==> config.mk <==
export PLATFORM = ihp-sg13g2
export DESIGN_NAME = number_hit_controller
export DESIGN_NICKNAME = d
export VERILOG_FILES = /design/src/rtl/number_hit_controller.sv
export SDC_FILE = /design/constraint.sdc
export NUM_CORES = 1
export LEC_CHECK = 0
export BUFFER_PORTS_ARGS = -buffer_cell sg13g2_buf_2
export CORE_MARGIN = 25
export CORE_UTILIZATION = 40
export CTS_CLUSTER_DIAMETER = 60
export DETAILED_ROUTE_END_ITERATION = 8
export GPL_TIMING_DRIVEN = 0
export PLACE_DENSITY = 0.73
export SLEW_MARGIN = 10
export SYNTH_ARGS = -nofsm -noshare
export SYNTH_HDL_FRONTEND = slang
export SYNTH_SLANG_ARGS = --single-unit
export TNS_END_PERCENT = 50
==> constraint.sdc <==
create_clock -name clk -period 2.41 [get_ports clk]
set_clock_uncertainty 0.2 [all_clocks]
set_input_delay 0.241 -clock clk [delete_from_list [all_inputs] [get_ports clk]]
set_output_delay 0.241 -clock clk [all_outputs]
set_load 0.03 [all_outputs]
==> src/rtl/number_hit_controller.sv <==
// Latches player/number collisions over a frame and issues at most one one-hot
// hit per frame boundary, with optional post-hit cooldown and collection tracking.
module number_hit_controller #(
  parameter int NUMBERS         = 3,
  parameter int COOLDOWN_FRAMES = 2,
  parameter int COUNT_W         = 8
) (
  input  logic               clk,
  input  logic               resetN,
  input  logic               startOfFrame,
  input  logic               levelRestart,
  input  logic               playerDR,
  input  logic [NUMBERS-1:0] numbersDR,
  output logic [NUMBERS-1:0] singleHit,
  output logic [NUMBERS-1:0] collected,
  output logic [COUNT_W-1:0] hitCount,
  output logic               allCollected
);

  localparam int CD_W = (COOLDOWN_FRAMES > 0) ? $clog2(COOLDOWN_FRAMES + 1) : 1;

  typedef enum logic {ARMED, COOLDOWN} state_t;

  state_t             state, state_n;
  logic [CD_W-1:0]    cooldownCnt, cooldownCnt_n;
  logic [NUMBERS-1:0] frameHits, frameHits_n;
  logic [NUMBERS-1:0] singleHit_n, collected_n;
  logic [COUNT_W-1:0] hitCount_n;
  logic               allCollected_n;
  logic [NUMBERS-1:0] collide, lowest;

  assign collide = {NUMBERS{playerDR}} & numbersDR & ~collected;
  assign lowest  = frameHits & (~frameHits + NUMBERS'(1));

  always_comb begin
    state_n        = state;
    cooldownCnt_n  = cooldownCnt;
    frameHits_n    = frameHits | collide;
    singleHit_n    = '0;
    collected_n    = collected;
    hitCount_n     = hitCount;
    allCollected_n = &collected;

    if (startOfFrame) begin
      unique case (state)
        ARMED: begin
          if (frameHits != '0) begin
            singleHit_n = lowest;
            collected_n = collected | lowest;
            if (hitCount != '1)
              hitCount_n = hitCount + COUNT_W'(1);
            if (COOLDOWN_FRAMES > 0) begin
              cooldownCnt_n = CD_W'(COOLDOWN_FRAMES);
              state_n       = COOLDOWN;
            end
          end
        end
        COOLDOWN: begin
          cooldownCnt_n = cooldownCnt - CD_W'(1);
          if (cooldownCnt == CD_W'(1))
            state_n = ARMED;
        end
        default: state_n = ARMED;
      endcase
      // A number collected by this very evaluation must not seed the new frame.
      frameHits_n = collide & ~collected_n;
    end

    if (levelRestart) begin
      state_n        = ARMED;
      cooldownCnt_n  = '0;
      frameHits_n    = '0;
      singleHit_n    = '0;
      collected_n    = '0;
      hitCount_n     = '0;
      allCollected_n = 1'b0;
    end
  end

  always_ff @(posedge clk or negedge resetN) begin
    if (!resetN) begin
      state        <= ARMED;
      cooldownCnt  <= '0;
      frameHits    <= '0;
      singleHit    <= '0;
      collected    <= '0;
      hitCount     <= '0;
      allCollected <= 1'b0;
    end else begin
      state        <= state_n;
      cooldownCnt  <= cooldownCnt_n;
      frameHits    <= frameHits_n;
      singleHit    <= singleHit_n;
      collected    <= collected_n;
      hitCount     <= hitCount_n;
      allCollected <= allCollected_n;
    end
  end

endmodule

# ---- Yosys cells after proc, flatten, opt, wreduce, memory -nomap -nowiden
# Cells that the tools add are included.
dict set report word_totals {
  register_bits 21
  in_bits 8
  output_inout_bits 15
  wordCells 57
}
dict set report op_classes {
  add_sub_neg 3
  n_eq_ne 4
  n_mux 26
  n_bitwise 10
  n_reduce_logical 7
}
# operator count
set ops {}
lappend ops {{8-bit 2-to-1 mux} 5}
lappend ops {{3-bit 2-to-1 mux} 11}
lappend ops {{3-bit AND} 4}
lappend ops {{3-bit NOT} 3}
lappend ops {{8-bit by 1-bit adder with 8-bit output, second input constant} 1}
lappend ops {{8-bit inequality test, second input constant} 1}
lappend ops {{2-bit 2-to-1 mux} 3}
lappend ops {{3-bit OR} 2}
lappend ops {{2-bit nonzero test} 3}
lappend ops {{1-bit 2-to-1 mux} 5}
lappend ops {{2-bit one-hot mux with 2 select lines} 1}
lappend ops {{4-bit AND reduction} 1}
lappend ops {{3-bit by 1-bit adder with 3-bit output, second input constant} 1}
lappend ops {{3-bit inequality test, second input constant} 1}
lappend ops {{3-bit AND reduction} 1}
lappend ops {{3-bit nonzero test} 1}
lappend ops {{2-bit by 1-bit == test with 1-bit output, second input constant} 1}
lappend ops {{2-bit inequality test, second input constant} 1}
lappend ops {{1-bit one-hot mux with 2 select lines} 1}
lappend ops {{2-bit AND reduction} 1}
lappend ops {{2-bit by 1-bit subtractor with 2-bit output, second input constant} 1}
lappend ops {{1-bit NOT} 1}

# ---- Depth between registers and ports, before layout
# Gate-level depths: netlist of the first run.
dict set report depth {
  ltp_word 11
  mapped_depth 5
}

# ---- Worst setup path before layout of the first run
# No wires, ideal clock.
dict set report synth_timing {
  path_kind {register to register}
  start {register hitCount[0]}
  end {register hitCount[4]}
  setup_time_ns 0.118
  arrival_time_ns 0.943
  required_time_ns 2.092
  setup_slack_ns 1.149
  path_stages_with_launch 6
  n_path_buf 1
  synth_period_minus_slack_ns 1.261
  cell_sequence {dfrbpq_1 and4_1 a221oi_1 buf_4 nand3_1 mux2_1}
}
dict set report synth_between {
  elab_chain_len 6
  elab_cells_between_ends 9
  cone_classes {add/sub (1); eq/ne (1); mux (5); reduce/logical (2)}
}
# element line_no
set synth_rtl {}
lappend synth_rtl {{from (decl)} 16} ;# output logic [COUNT_W-1:0] hitCount,
lappend synth_rtl {{from (signal assigned)} 95} ;# hitCount <= hitCount_n;
lappend synth_rtl {{8-bit by 1-bit adder with 8-bit output} 51} ;# hitCount_n = hitCount + COUNT_W'(1);
lappend synth_rtl {{8-bit 2-to-1 mux} 50} ;# if (hitCount != '1)
lappend synth_rtl {{8-bit 2-to-1 mux} 47} ;# if (frameHits != '0) begin
lappend synth_rtl {{8-bit 2-to-1 mux} 45} ;# unique case (state)
lappend synth_rtl {{8-bit 2-to-1 mux} 44} ;# if (startOfFrame) begin
lappend synth_rtl {{8-bit 2-to-1 mux} 69} ;# if (levelRestart) begin
# Parallel ways exist; a longest one is shown, timed or not. The select of a mux whose other input is x is not followed.
# A chain may end at the register's enable or synchronous reset.

# ---- Worst setup path in the final report of the first run
# Ends and elaborated chain as after synthesis.

==> out/qor.csv, run 1 <==
metric,value,unit
outcome,"finished, final reports clean",
critical path's slowest cell,dfrbpq_1,
final worst path period share,60.7,%
vias in the first global route,813,
pin count of the biggest net entering global routing,9,
syn avg cell area,17.4,um2
max_cap viols,0,
Design Power,665,uW
CTS tree,built,
Final nets,147,
ant diodes,0,
H-tree lvl count,2,
Metal4 Use GR,0,%
core area,0.00429,mm2
gr usage total,3.60,%
PortBufs,21,
Worst Path Arrival,1.35,ns
Critical R2R Capture,hitCount[4],
worst-skew pair later-pin latency,0.20,ns
hold depth,3,
Worst Path Buf+Inv,2,
sequential area share after synthesis,56.3,%
Syn Nets,113,
"most common cell after layout, fill and taps aside",buf_2,
Cell Pwr Density,312,mW/mm2
most frequent cells in the layout,"buf_2 (26), dfrbpq_1 (21), inv_1 (14)",
antenna-violating nets left,0,
Compound-Gate Fraction of Synth Area,12.3,%
hold_sp,numbersDR[1],
Die ar.,0.0138,mm2
"Max FO, Critical Path",8,
"non-filler cells, final",140,
GR Util Metal2,8.62,%
relative slew slack,90.8,%
setup violators final,0,
Initial Util,42.6,%
Worst-path clk slew,0.06,ns
clock sink total,21,
share of post-route cells with drive strength above 1,20.7,%
Hold Path End,frameHits[1],
CP Launch Type,flop,
Final Routed Wirelength,3460,um
Post-CTS Setup Inserts,0,
Reg2Reg Depth,6,
synthesis-stage register bit count,21,
Worst Path Required,2.30,ns
Root Driver,buf_2,
Row Count,17,
Peak Freq,683,MHz
CP max stage delay,0.25,ns
Metal3 GRT Util,6.06,%
post-placement cell area,0.00205,mm2
Final Hold Vio Count,0,
n_taps,0,
Area Overhead vs Synth,16.7,%
vias per inst,6.08,
Slew Limit Fails,0,
final instance area,0.00213,mm2
Syn Inst Count,105,
CP Class,flop to flop,
Synth cell types,24,
TritonCTS buffer count,5,
grt ovf,0,
final core utilization,49.7,%
Die X,118,um
LEAKAGE,142,nW
Die Ht,118,um
Hold Buf Count CTS,1,
Peak VDD IR,0.00216,V
Post-DP HPWL,2710,um
IO Count,23,
placed insts,131,
first-pass GRT wire length,5360,um
r2r startpoint,hitCount[0],
DP Worst Slack,0.929,ns
"Warnings, synthesis",1,
min Tclk post-route,1.46,ns
via count,851,
Synth Cell Area,0.00183,mm2
cell family with most CP delay,buffers and inverters,
reg2reg setup slack,0.95,ns
post-synthesis mux area share,1.99,%
DR pass1 iterations,4,
post-CTS sizing,0,
RSZ-0062 raised after global routing,false,
# DRC,0,
Slew @ Worst Pin,0.230,ns
initial antenna violation count,0,
most utilized layer in the global route result,Metal2,
simple logic cell fraction of the synthesized area,22.8,%
Routed WL per cell,24.7,um
XOR/XNOR share of the synthesized area,0.794,%
Clock Path Buffers,2,
GPL Wtd Cong,0.524,
worst-path cell chain,"and4_1, a221oi_1, buf_4, buf_1, nand3_1, mux2_1",
max-fanout violation count,0,
final worst slack,0.947,ns
initial DRC count,43,
Setup TNS,0,ns
crit path capture type,flop,
largest family of logic cells by synthesized area,simple AND/OR/NAND/NOR gates,
hold_ws,0.0459,ns
worst hold path type,input port to flop,
power by group:
part	switching (mW)	total [mW]	internal [mW]
sequential	0.00893	0.492	0.483
clock	0.0759	0.121	0.0452
combinational	0.0305	0.0522	0.0218
cell usage after synthesis:
| cell type | n | area share [%] |
|---|---|---|
| nor3_1 | 2 | 0.99 |
| a21o_1 | 7 | 4.9 |
| a221oi_1 | 1 | 0.79 |
| nor4_1 | 3 | 1.8 |
| inv_1 | 11 | 3.3 |
| and2_2 | 1 | 0.60 |
| dfrbpq_1 | 21 | 56 |
| nor2_1 | 13 | 5.2 |
| buf_8 | 1 | 1.3 |
| nand2_1 | 5 | 2.0 |
| nand4_1 | 4 | 2.4 |
| buf_4 | 1 | 0.79 |
| nor2b_1 | 3 | 1.5 |
| nand2b_1 | 2 | 0.99 |
| and4_1 | 2 | 1.6 |
| nand3_1 | 8 | 4.0 |
| o21ai_1 | 2 | 0.99 |
| a22oi_1 | 2 | 1.2 |
| mux2_1 | 2 | 2.0 |
| nand3b_1 | 2 | 1.4 |
| and2_1 | 1 | 0.50 |
| a21oi_1 | 9 | 4.5 |
| buf_1 | 1 | 0.40 |
| xnor2_1 | 1 | 0.79 |
metal layers:
layer / part of all wire [%] / wire length, um
Metal2: 49 / 1710
Metal3: 49 / 1710
Metal4: 1.4 / 48
Metal5: 0 / 0
kinds of logic (layout without fill, tap and decap cells):
kind of cell           after synthesis  in the layout
multiplexers                         2              2
buffers and inverters               14             49
XOR/XNOR                             1              1
AND/OR/NAND/NOR                     46             46
flip-flops                          21             21
AO/OA/AOI/OAI                       21             21
registers in the layout, summed over array words and instances (netlist names):
| register | cells |
|---|---|
| frameHits | 3 |
| allCollected | 1 |
| state | 1 |
| cooldownCnt | 2 |
| singleHit | 3 |
| hitCount | 8 |
| collected | 3 |
worst max path at each step:
stage,to,cells after the start,slack [ns],from
final,hitCount[4],6,0.95,hitCount[0]
after global routing,hitCount[4],6,0.87,hitCount[0]
after detailed placement,hitCount[4],7,0.93,startOfFrame
after global placement,hitCount[4],6,1.10,startOfFrame
after floorplan,hitCount[4],5,1.15,hitCount[0]
after CTS,hitCount[4],6,0.95,hitCount[0]
tightest hold or removal path, cell delays in order:
cell and delay (ns):
buf_2 0.06, nand4_1 0.05, a21oi_1 0.06
layout make-up:
cell class              count  area, um2
fillers                   259       2160
flip-flops and latches     21       1030
multi-input cells          70        693
repair buffers             27        243
inverters                  11       59.9
clock buffers               5       45.4
plain buffers               3       45.4
clock inverters             3       16.3
Note: power is estimated with default switching activity, not from simulation.
==> run 2: changes to the inputs <==
--- a/config.mk
+++ b/config.mk
@@ -11,7 +11,7 @@
 export CTS_CLUSTER_DIAMETER = 60
 export DETAILED_ROUTE_END_ITERATION = 8
 export GPL_TIMING_DRIVEN = 0
-export PLACE_DENSITY = 0.73
+export PLACE_DENSITY = 0.76
 export SLEW_MARGIN = 10
 export SYNTH_ARGS = -nofsm -noshare
 export SYNTH_HDL_FRONTEND = slang
==> constraint.sdc (replaced) <==
create_clock -name clk -period 1.23 [get_ports clk]
set_clock_uncertainty 0.2 [all_clocks]
set_input_delay 0.123 -clock clk [delete_from_list [all_inputs] [get_ports clk]]
set_output_delay 0.123 -clock clk [all_outputs]
set_load 0.03 [all_outputs]
==> run 2 against run 1 <==
  * The flow now finishes with violations (negative hold slack, negative setup slack)
  * Highest routed layer is now Metal5
  * Worst setup slack worse by 1.0 ns
  * Non-clock buffer count is 27 higher
  * Fmax is 13% higher
  * Register-to-register slack worse by 1.0 ns
  * Routed wire length is 28% higher
  * Cell count is 19% higher
  * Largest power group unchanged
  * Critical path depth stayed put
  * Clock power is 100% higher
  * Sequential share of layout area is 6.1 points lower
  * Combinational power grew to 2.8 times the previous value
  * Via count is 21% higher
  * Clock-buffer cell count stayed put
==> out/qor.csv, run 2 (synthesis gave the netlist of run 1 again) <==
metric,value,unit,change
PortBufs,21,,unchanged
initial antenna violation count,0,,unchanged
Clock power frac,18.2,%,about the same
Final Routed Wirelength,4440,um,+28%
Worst Path Arrival,1.18,ns,-0.17 ns
Die ar.,0.0138,mm2,unchanged
Final nets,174,,+18%
worst hold path type,input port to flop,,
NetSw,249,uW,+120%
LEAKAGE,127,nW,-11%
Root Driver,buf_2,,
hold_ws,-0.148,ns,-0.194 ns
Peak Freq,774,MHz,+13%
via count,1029,,+21%
Design Power,1.36,mW,+100%
Routed WL per cell,26.6,um,+7.6%
initial DRC count,120,,+180%
Initial Util,42.6,%,unchanged
n_taps,0,,unchanged
Logic pwr share,10.9,%,+3.0 points
TritonCTS buffer count,5,,unchanged
CP Class,flop to flop,,
DR pass1 iterations,4,,unchanged
Peak VDD IR,0.00398,V,+84%
GPL Wtd Cong,0.473,,-9.7%
max_cap viols,0,,unchanged
Worst Path Required,1.12,ns,-1.18 ns
Reg with most FFs,hitCount,,
failing checks,"negative hold slack, negative setup slack",,
wire length on Metal3,1660,um,-2.7%
Worst-path clk slew,0.07,ns,about the same
DP Worst Slack,-0.201,ns,-1.13 ns
Cell Int Power,1.11,mW,+100%
switching share of power,18.3,%,+0.98 points
Worst Setup SP,frameHits[1],,
core area,0.00429,mm2,unchanged
vias per inst,6.16,,+1.4%
min Tclk post-route,1.29,ns,-0.171 ns
Hold Buf Count CTS,12,,+11
final worst slack,-0.0625,ns,-1.01 ns
placed insts,131,,unchanged
Cell Pwr Density,544,mW/mm2,+74%
antenna-violating nets left,0,,unchanged
crit path capture type,flop,,
# DRC,0,,unchanged
WL Metal2,2480,um,+45%
final worst path period share,105,%,+44 points
most frequent cells in the layout,"buf_2 (27), buf_1 (20), inv_1 (14)",,
r2r startpoint,frameHits[1],,
RSZ-0062 raised after global routing,true,,
ant diodes,0,,unchanged
Seq pwr share,71.0,%,-2.9 points
H-tree lvl count,2,,unchanged
clock sink total,21,,unchanged
reg2reg setup slack,-0.06,ns,-1.01 ns
Clock Path Buffers,2,,unchanged
relative slew slack,91.2,%,+0.41 points
Area Overhead vs Synth,36.5,%,
Metal4 wire length,296,um,+520%
Final Hold Vio Count,2,,+2
setup violators final,4,,+4
"non-filler cells, final",167,,+19%
gr usage total,4.56,%,+0.96 points
worst-skew pair later-pin latency,0.20,ns,about the same
CTS tree,built,,
grt ovf,0,,unchanged
Die Ht,118,um,unchanged
first-pass GRT wire length,6860,um,+28%
Die X,118,um,unchanged
vias in the first global route,991,,+22%
"Max FO, Critical Path",8,,unchanged
hold_sp,levelRestart,,
Post-DP HPWL,2860,um,+5.5%
pin count of the biggest net entering global routing,9,,unchanged
share of post-route cells with drive strength above 1,27.5,%,+6.8 points
CP Launch Type,flop,,
Largest register FFs,8,,unchanged
"most common cell after layout, fill and taps aside",buf_2,,
Row Count,17,,unchanged
Slew Limit Fails,0,,unchanged
outcome,"complete, but fails checks",,
max-fanout violation count,0,,unchanged
IO Count,23,,unchanged
Slew @ Worst Pin,0.220,ns,-0.0103 ns
## run 2: cell count changes in the layout (fill, tap and decap cells not counted)
cell / change
buf_2: +1
nor4_1: -2
dfrbpq_1: -12
buf_8: +1
a21oi_1: -1
nor4_2: +2
dfrbpq_2: +12
a21oi_2: +1
buf_1: +14
dlygate4sd3_1: +11
## run 2: final timing paths
check	to	cells past startpoint
max in group asynchronous	allCollected	4
min reg2reg	cooldownCnt[0]	2
min	frameHits[2]	2
min in group asynchronous	hitCount[6]	2
max	hitCount[4]	6
max reg2reg	hitCount[4]	6
## run 2: power groups by stage
stage	sequential, mW	combinational (mW)	clock, mW
after floorplan	0.988	0.0510	0
after global placement	0.980	0.0934	0
after detailed placement	0.982	0.102	0
after CTS	0.961	0.137	0.247
after global routing	0.962	0.160	0.278
final	0.964	0.148	0.247
## run 2: layer usage
layer   GRT usage, %  vias to the layer above  share of wire (%)
Metal3          5.75                       68                 37
Metal2          13.2                      455                 56
Metal5             0                        -               0.18
Metal4         0.202                        3                6.7
Metal1             -                      503                  -
## run 2: critical path, cell delays in order, from the launching register on
cell and delay, ns:
dfrbpq_2 0.24, nor2_1 0.07, a221oi_1 0.21, buf_4 0.16
buf_8 0.08, nand3_1 0.09, mux2_1 0.15
## run 2: area by class of cell
| class | count | area (um2) |
|---|---|---|
| sequential | 21 | 1050 |
| fill | 236 | 1790 |
| clock buffer | 5 | 45.4 |
| timing repair buffer | 54 | 557 |
| buffer | 3 | 45.4 |
| clock inverter | 3 | 16.3 |
| inverter | 11 | 59.9 |
| multi-input combinational | 70 | 720 |
## run 2: what timing repair did
| item | CTS | global route |
|---|---|---|
| resized for setup | 8 | 4 |
| pin swaps | 3 | 9 |
| endpoints found under the setup margin | 5 | 18 |
| endpoints found under the hold margin | 16 | 2 |
| setup buffers | 12 | 7 |
## run 2: per-stage QoR
step	utilization [%]	TNS (ns)	hold slack, ns	instance area, um2
6_report	58.2	-0.151	-0.148	2490
3_5_place_dp	48.2	-0.605	0.0571	2070
3_3_place_gp	47.4	0	0.0577	2030
5_1_grt	58.2	-0.561	-0.164	2490
2_1_floorplan	-	0	0.0200	1840
4_1_cts	56.7	-0.0216	-0.157	2430
==> run 3: changes to the inputs <==
--- a/config.mk
+++ b/config.mk
@@ -11,7 +11,7 @@
 export CTS_CLUSTER_DIAMETER = 60
 export DETAILED_ROUTE_END_ITERATION = 8
 export GPL_TIMING_DRIVEN = 0
-export PLACE_DENSITY = 0.76
+export PLACE_DENSITY = 0.73
 export SLEW_MARGIN = 10
 export SYNTH_ARGS = -nofsm -noshare
 export SYNTH_HDL_FRONTEND = slang
==> constraint.sdc (replaced) <==
create_clock -name clk -period 1.21 [get_ports clk]
set_clock_uncertainty 0.2 [all_clocks]
set_input_delay 0.121 -clock clk [delete_from_list [all_inputs] [get_ports clk]]
set_output_delay 0.121 -clock clk [all_outputs]
set_load 0.03 [all_outputs]
==> run 3 against run 2 <==
  * The run still ends with negative hold slack, negative setup slack unresolved
  * Clock-buffer cell count did not move
  * Largest power group unchanged
  * Sequential power grew 2%
  * First-iteration DRC count is 57% lower
  * Utilization fell by 2.4 points
  * Critical endpoint unchanged
  * Cell count down 4.8%
  * Global-route usage is 0.57 points lower
  * Power rose by 0.44%
==> out/qor.csv, run 3 (synthesis gave the netlist of run 1 again) <==
metric,value,unit,change
Reg with most FFs,hitCount,,
cell family with most CP delay,buffers and inverters,,
Reg area,0.00105,mm2,unchanged
Die Ht,118,um,unchanged
Worst Path Required,1.10,ns,-0.02 ns
Worst Path Buf+Inv,2,,unchanged
n_taps,0,,unchanged
hold_ws,-0.146,ns,+0.00182 ns
initial DRC count,52,,-57%
Slew @ Worst Pin,0.233,ns,+0.0125 ns
placed insts,131,,unchanged
H-tree lvl count,2,,unchanged
Reg2Reg Depth,6,,unchanged
"most common cell after layout, fill and taps aside",buf_2,,
Row Count,17,,unchanged
Post-DP HPWL,2640,um,-7.8%
Final Hold Vio Count,3,,+1
Setup TNS,-0.0363,ns,+0.114 ns
worst-path cell chain,"and4_1, a221oi_1, buf_4, buf_8, nand3_1, mux2_1",,
vias per inst,5.94,,-3.5%
Hold Buf Count CTS,9,,-3
pin count of the biggest net entering global routing,9,,unchanged
first-pass GRT wire length,5890,um,-14%
Slew Limit Fails,0,,unchanged
Design Power,1.36,mW,+0.44%
GPL Wtd Cong,0.473,,about the same
IO Count,23,,unchanged
clock sink total,21,,unchanged
reg2reg setup slack,-0.04,ns,+0.03 ns
max_cap viols,0,,unchanged
PortBufs,21,,unchanged
gr usage total,3.99,%,-0.57 points
initial antenna violation count,0,,unchanged
Initial Util,42.6,%,unchanged
# DRC,0,,unchanged
"non-filler cells, final",159,,-4.8%
critical path's slowest cell,dfrbpq_2,,
r2r startpoint,hitCount[4],,
CTS tree,built,,
DP Worst Slack,-0.181,ns,+0.0200 ns
DR pass1 iterations,4,,unchanged
"Max FO, Critical Path",8,,unchanged
Root Driver,buf_2,,
most frequent cells in the layout,"buf_2 (27), buf_1 (15), inv_1 (14)",,
Final Routed Wirelength,3840,um,-14%
hold depth,2,,unchanged
wire length on Metal3,1450,um,-13%
Die ar.,0.0138,mm2,unchanged
Area Overhead vs Synth,31.0,%,
ant diodes,0,,unchanged
Layout fillers,243,,+3.0%
Hold Path End,frameHits[2],,
multi-input logic area,704,um2,-2.3%
Die X,118,um,unchanged
final worst path period share,103,%,-2.1 points
CP Launch Type,flop,,
Peak VDD IR,0.00319,V,-20%
antenna-violating nets left,0,,unchanged
WL Metal2,2240,um,-9.6%
Clock Path Buffers,2,,unchanged
setup violators final,1,,-3
Routed WL per cell,24.1,um,-9.3%
Peak Freq,802,MHz,+3.7%
crit path capture type,flop,,
share of post-route cells with drive strength above 1,27.7,%,+0.13 points
Critical R2R Capture,hitCount[4],,
outcome,"complete, but fails checks",,
Largest register FFs,8,,unchanged
Final nets,166,,-4.6%
via count,945,,-8.2%
TritonCTS buffer count,5,,unchanged
min Tclk post-route,1.25,ns,-0.0462 ns
worst hold path type,input port to flop,,
Metal4 wire length,148,um,-50%
core area,0.00429,mm2,unchanged
final worst slack,-0.0363,ns,+0.0262 ns
grt ovf,0,,unchanged
Cell Pwr Density,570,mW/mm2,+4.7%
hold_sp,levelRestart,,
Worst Path Arrival,1.14,ns,-0.04 ns
RSZ-0062 raised after global routing,true,,
Worst-path clk slew,0.07,ns,about the same
max-fanout violation count,0,,unchanged
CP max stage delay,0.20,ns,-0.04 ns
LEAKAGE,131,nW,+3.7%
relative slew slack,90.7,%,-0.50 points
failing checks,"negative hold slack, negative setup slack",,
worst-skew pair later-pin latency,0.20,ns,about the same
CP Class,flop to flop,,
vias in the first global route,892,,-10%
run 3: changes by cell type in the layout (fill, tap and decap cells not counted), sizes merged:
cell / before / now
buf: 50 / 45
dlygate4sd3: 12 / 9
run 3: worst reg2reg max path: cells and delay by family (launching register included):
kind	cells	stage delay, ns
flops	1	0.20
compound gates	1	0.18
simple gates	2	0.17
mux	1	0.15
buf+inv	2	0.23
run 3: power breakdown:
part           internal, mW  switching [mW]  total [mW]
clock                0.0900           0.154       0.244
sequential            0.966          0.0126       0.979
combinational        0.0673          0.0737       0.141
run 3: layout make-up:
class	count	share of cell area [%]
Buffer	3	1.90
Clock buffer	5	1.90
Clock inverter	3	0.682
Inverter	11	2.50
Multi-Input combinational cell	70	29.4
Sequential cell	21	43.9
Timing Repair Buffer	46	19.7
run 3: worst max-delay path by stage:
stage	startpoint	to	slack, ns	cells after the start
finish	hitCount[4]	hitCount[4]	-0.04	6
global placement	state	hitCount[4]	0.003	5
CTS	hitCount[3]	hitCount[4]	-0.03	6
global route	hitCount[4]	hitCount[4]	-0.1	6
floorplan	hitCount[0]	hitCount[4]	0.01	5
detailed placement	state	hitCount[4]	-0.18	6
run 3: metal layers:
| metal | vias up | GRT usage [%] | share of wire [%] |
|---|---|---|---|
| Metal1 | 487 | - | - |
| Metal4 | 0 | 0 | 3.9 |
| Metal5 | - | 0 | 0 |
| Metal3 | 37 | 5.42 | 38 |
| Metal2 | 421 | 11.2 | 58 |
run 3: through the flow:
stage	cell area [um2]	util, %
after detailed placement	2070	48.2
after global placement	2030	47.4
after global routing	2390	55.8
after floorplan	1840	-
final	2390	55.8
after CTS	2370	55.4
run 3: timing repair:
action / 4_1_cts / 5_1_grt
resized for setup: 7 / 2
pin swaps: 4 / 7
endpoints found under the hold margin: 17 / 3
gates cloned: 0 / 0
setup buffers: 11 / 2
setup endpoints to repair: 5 / 8
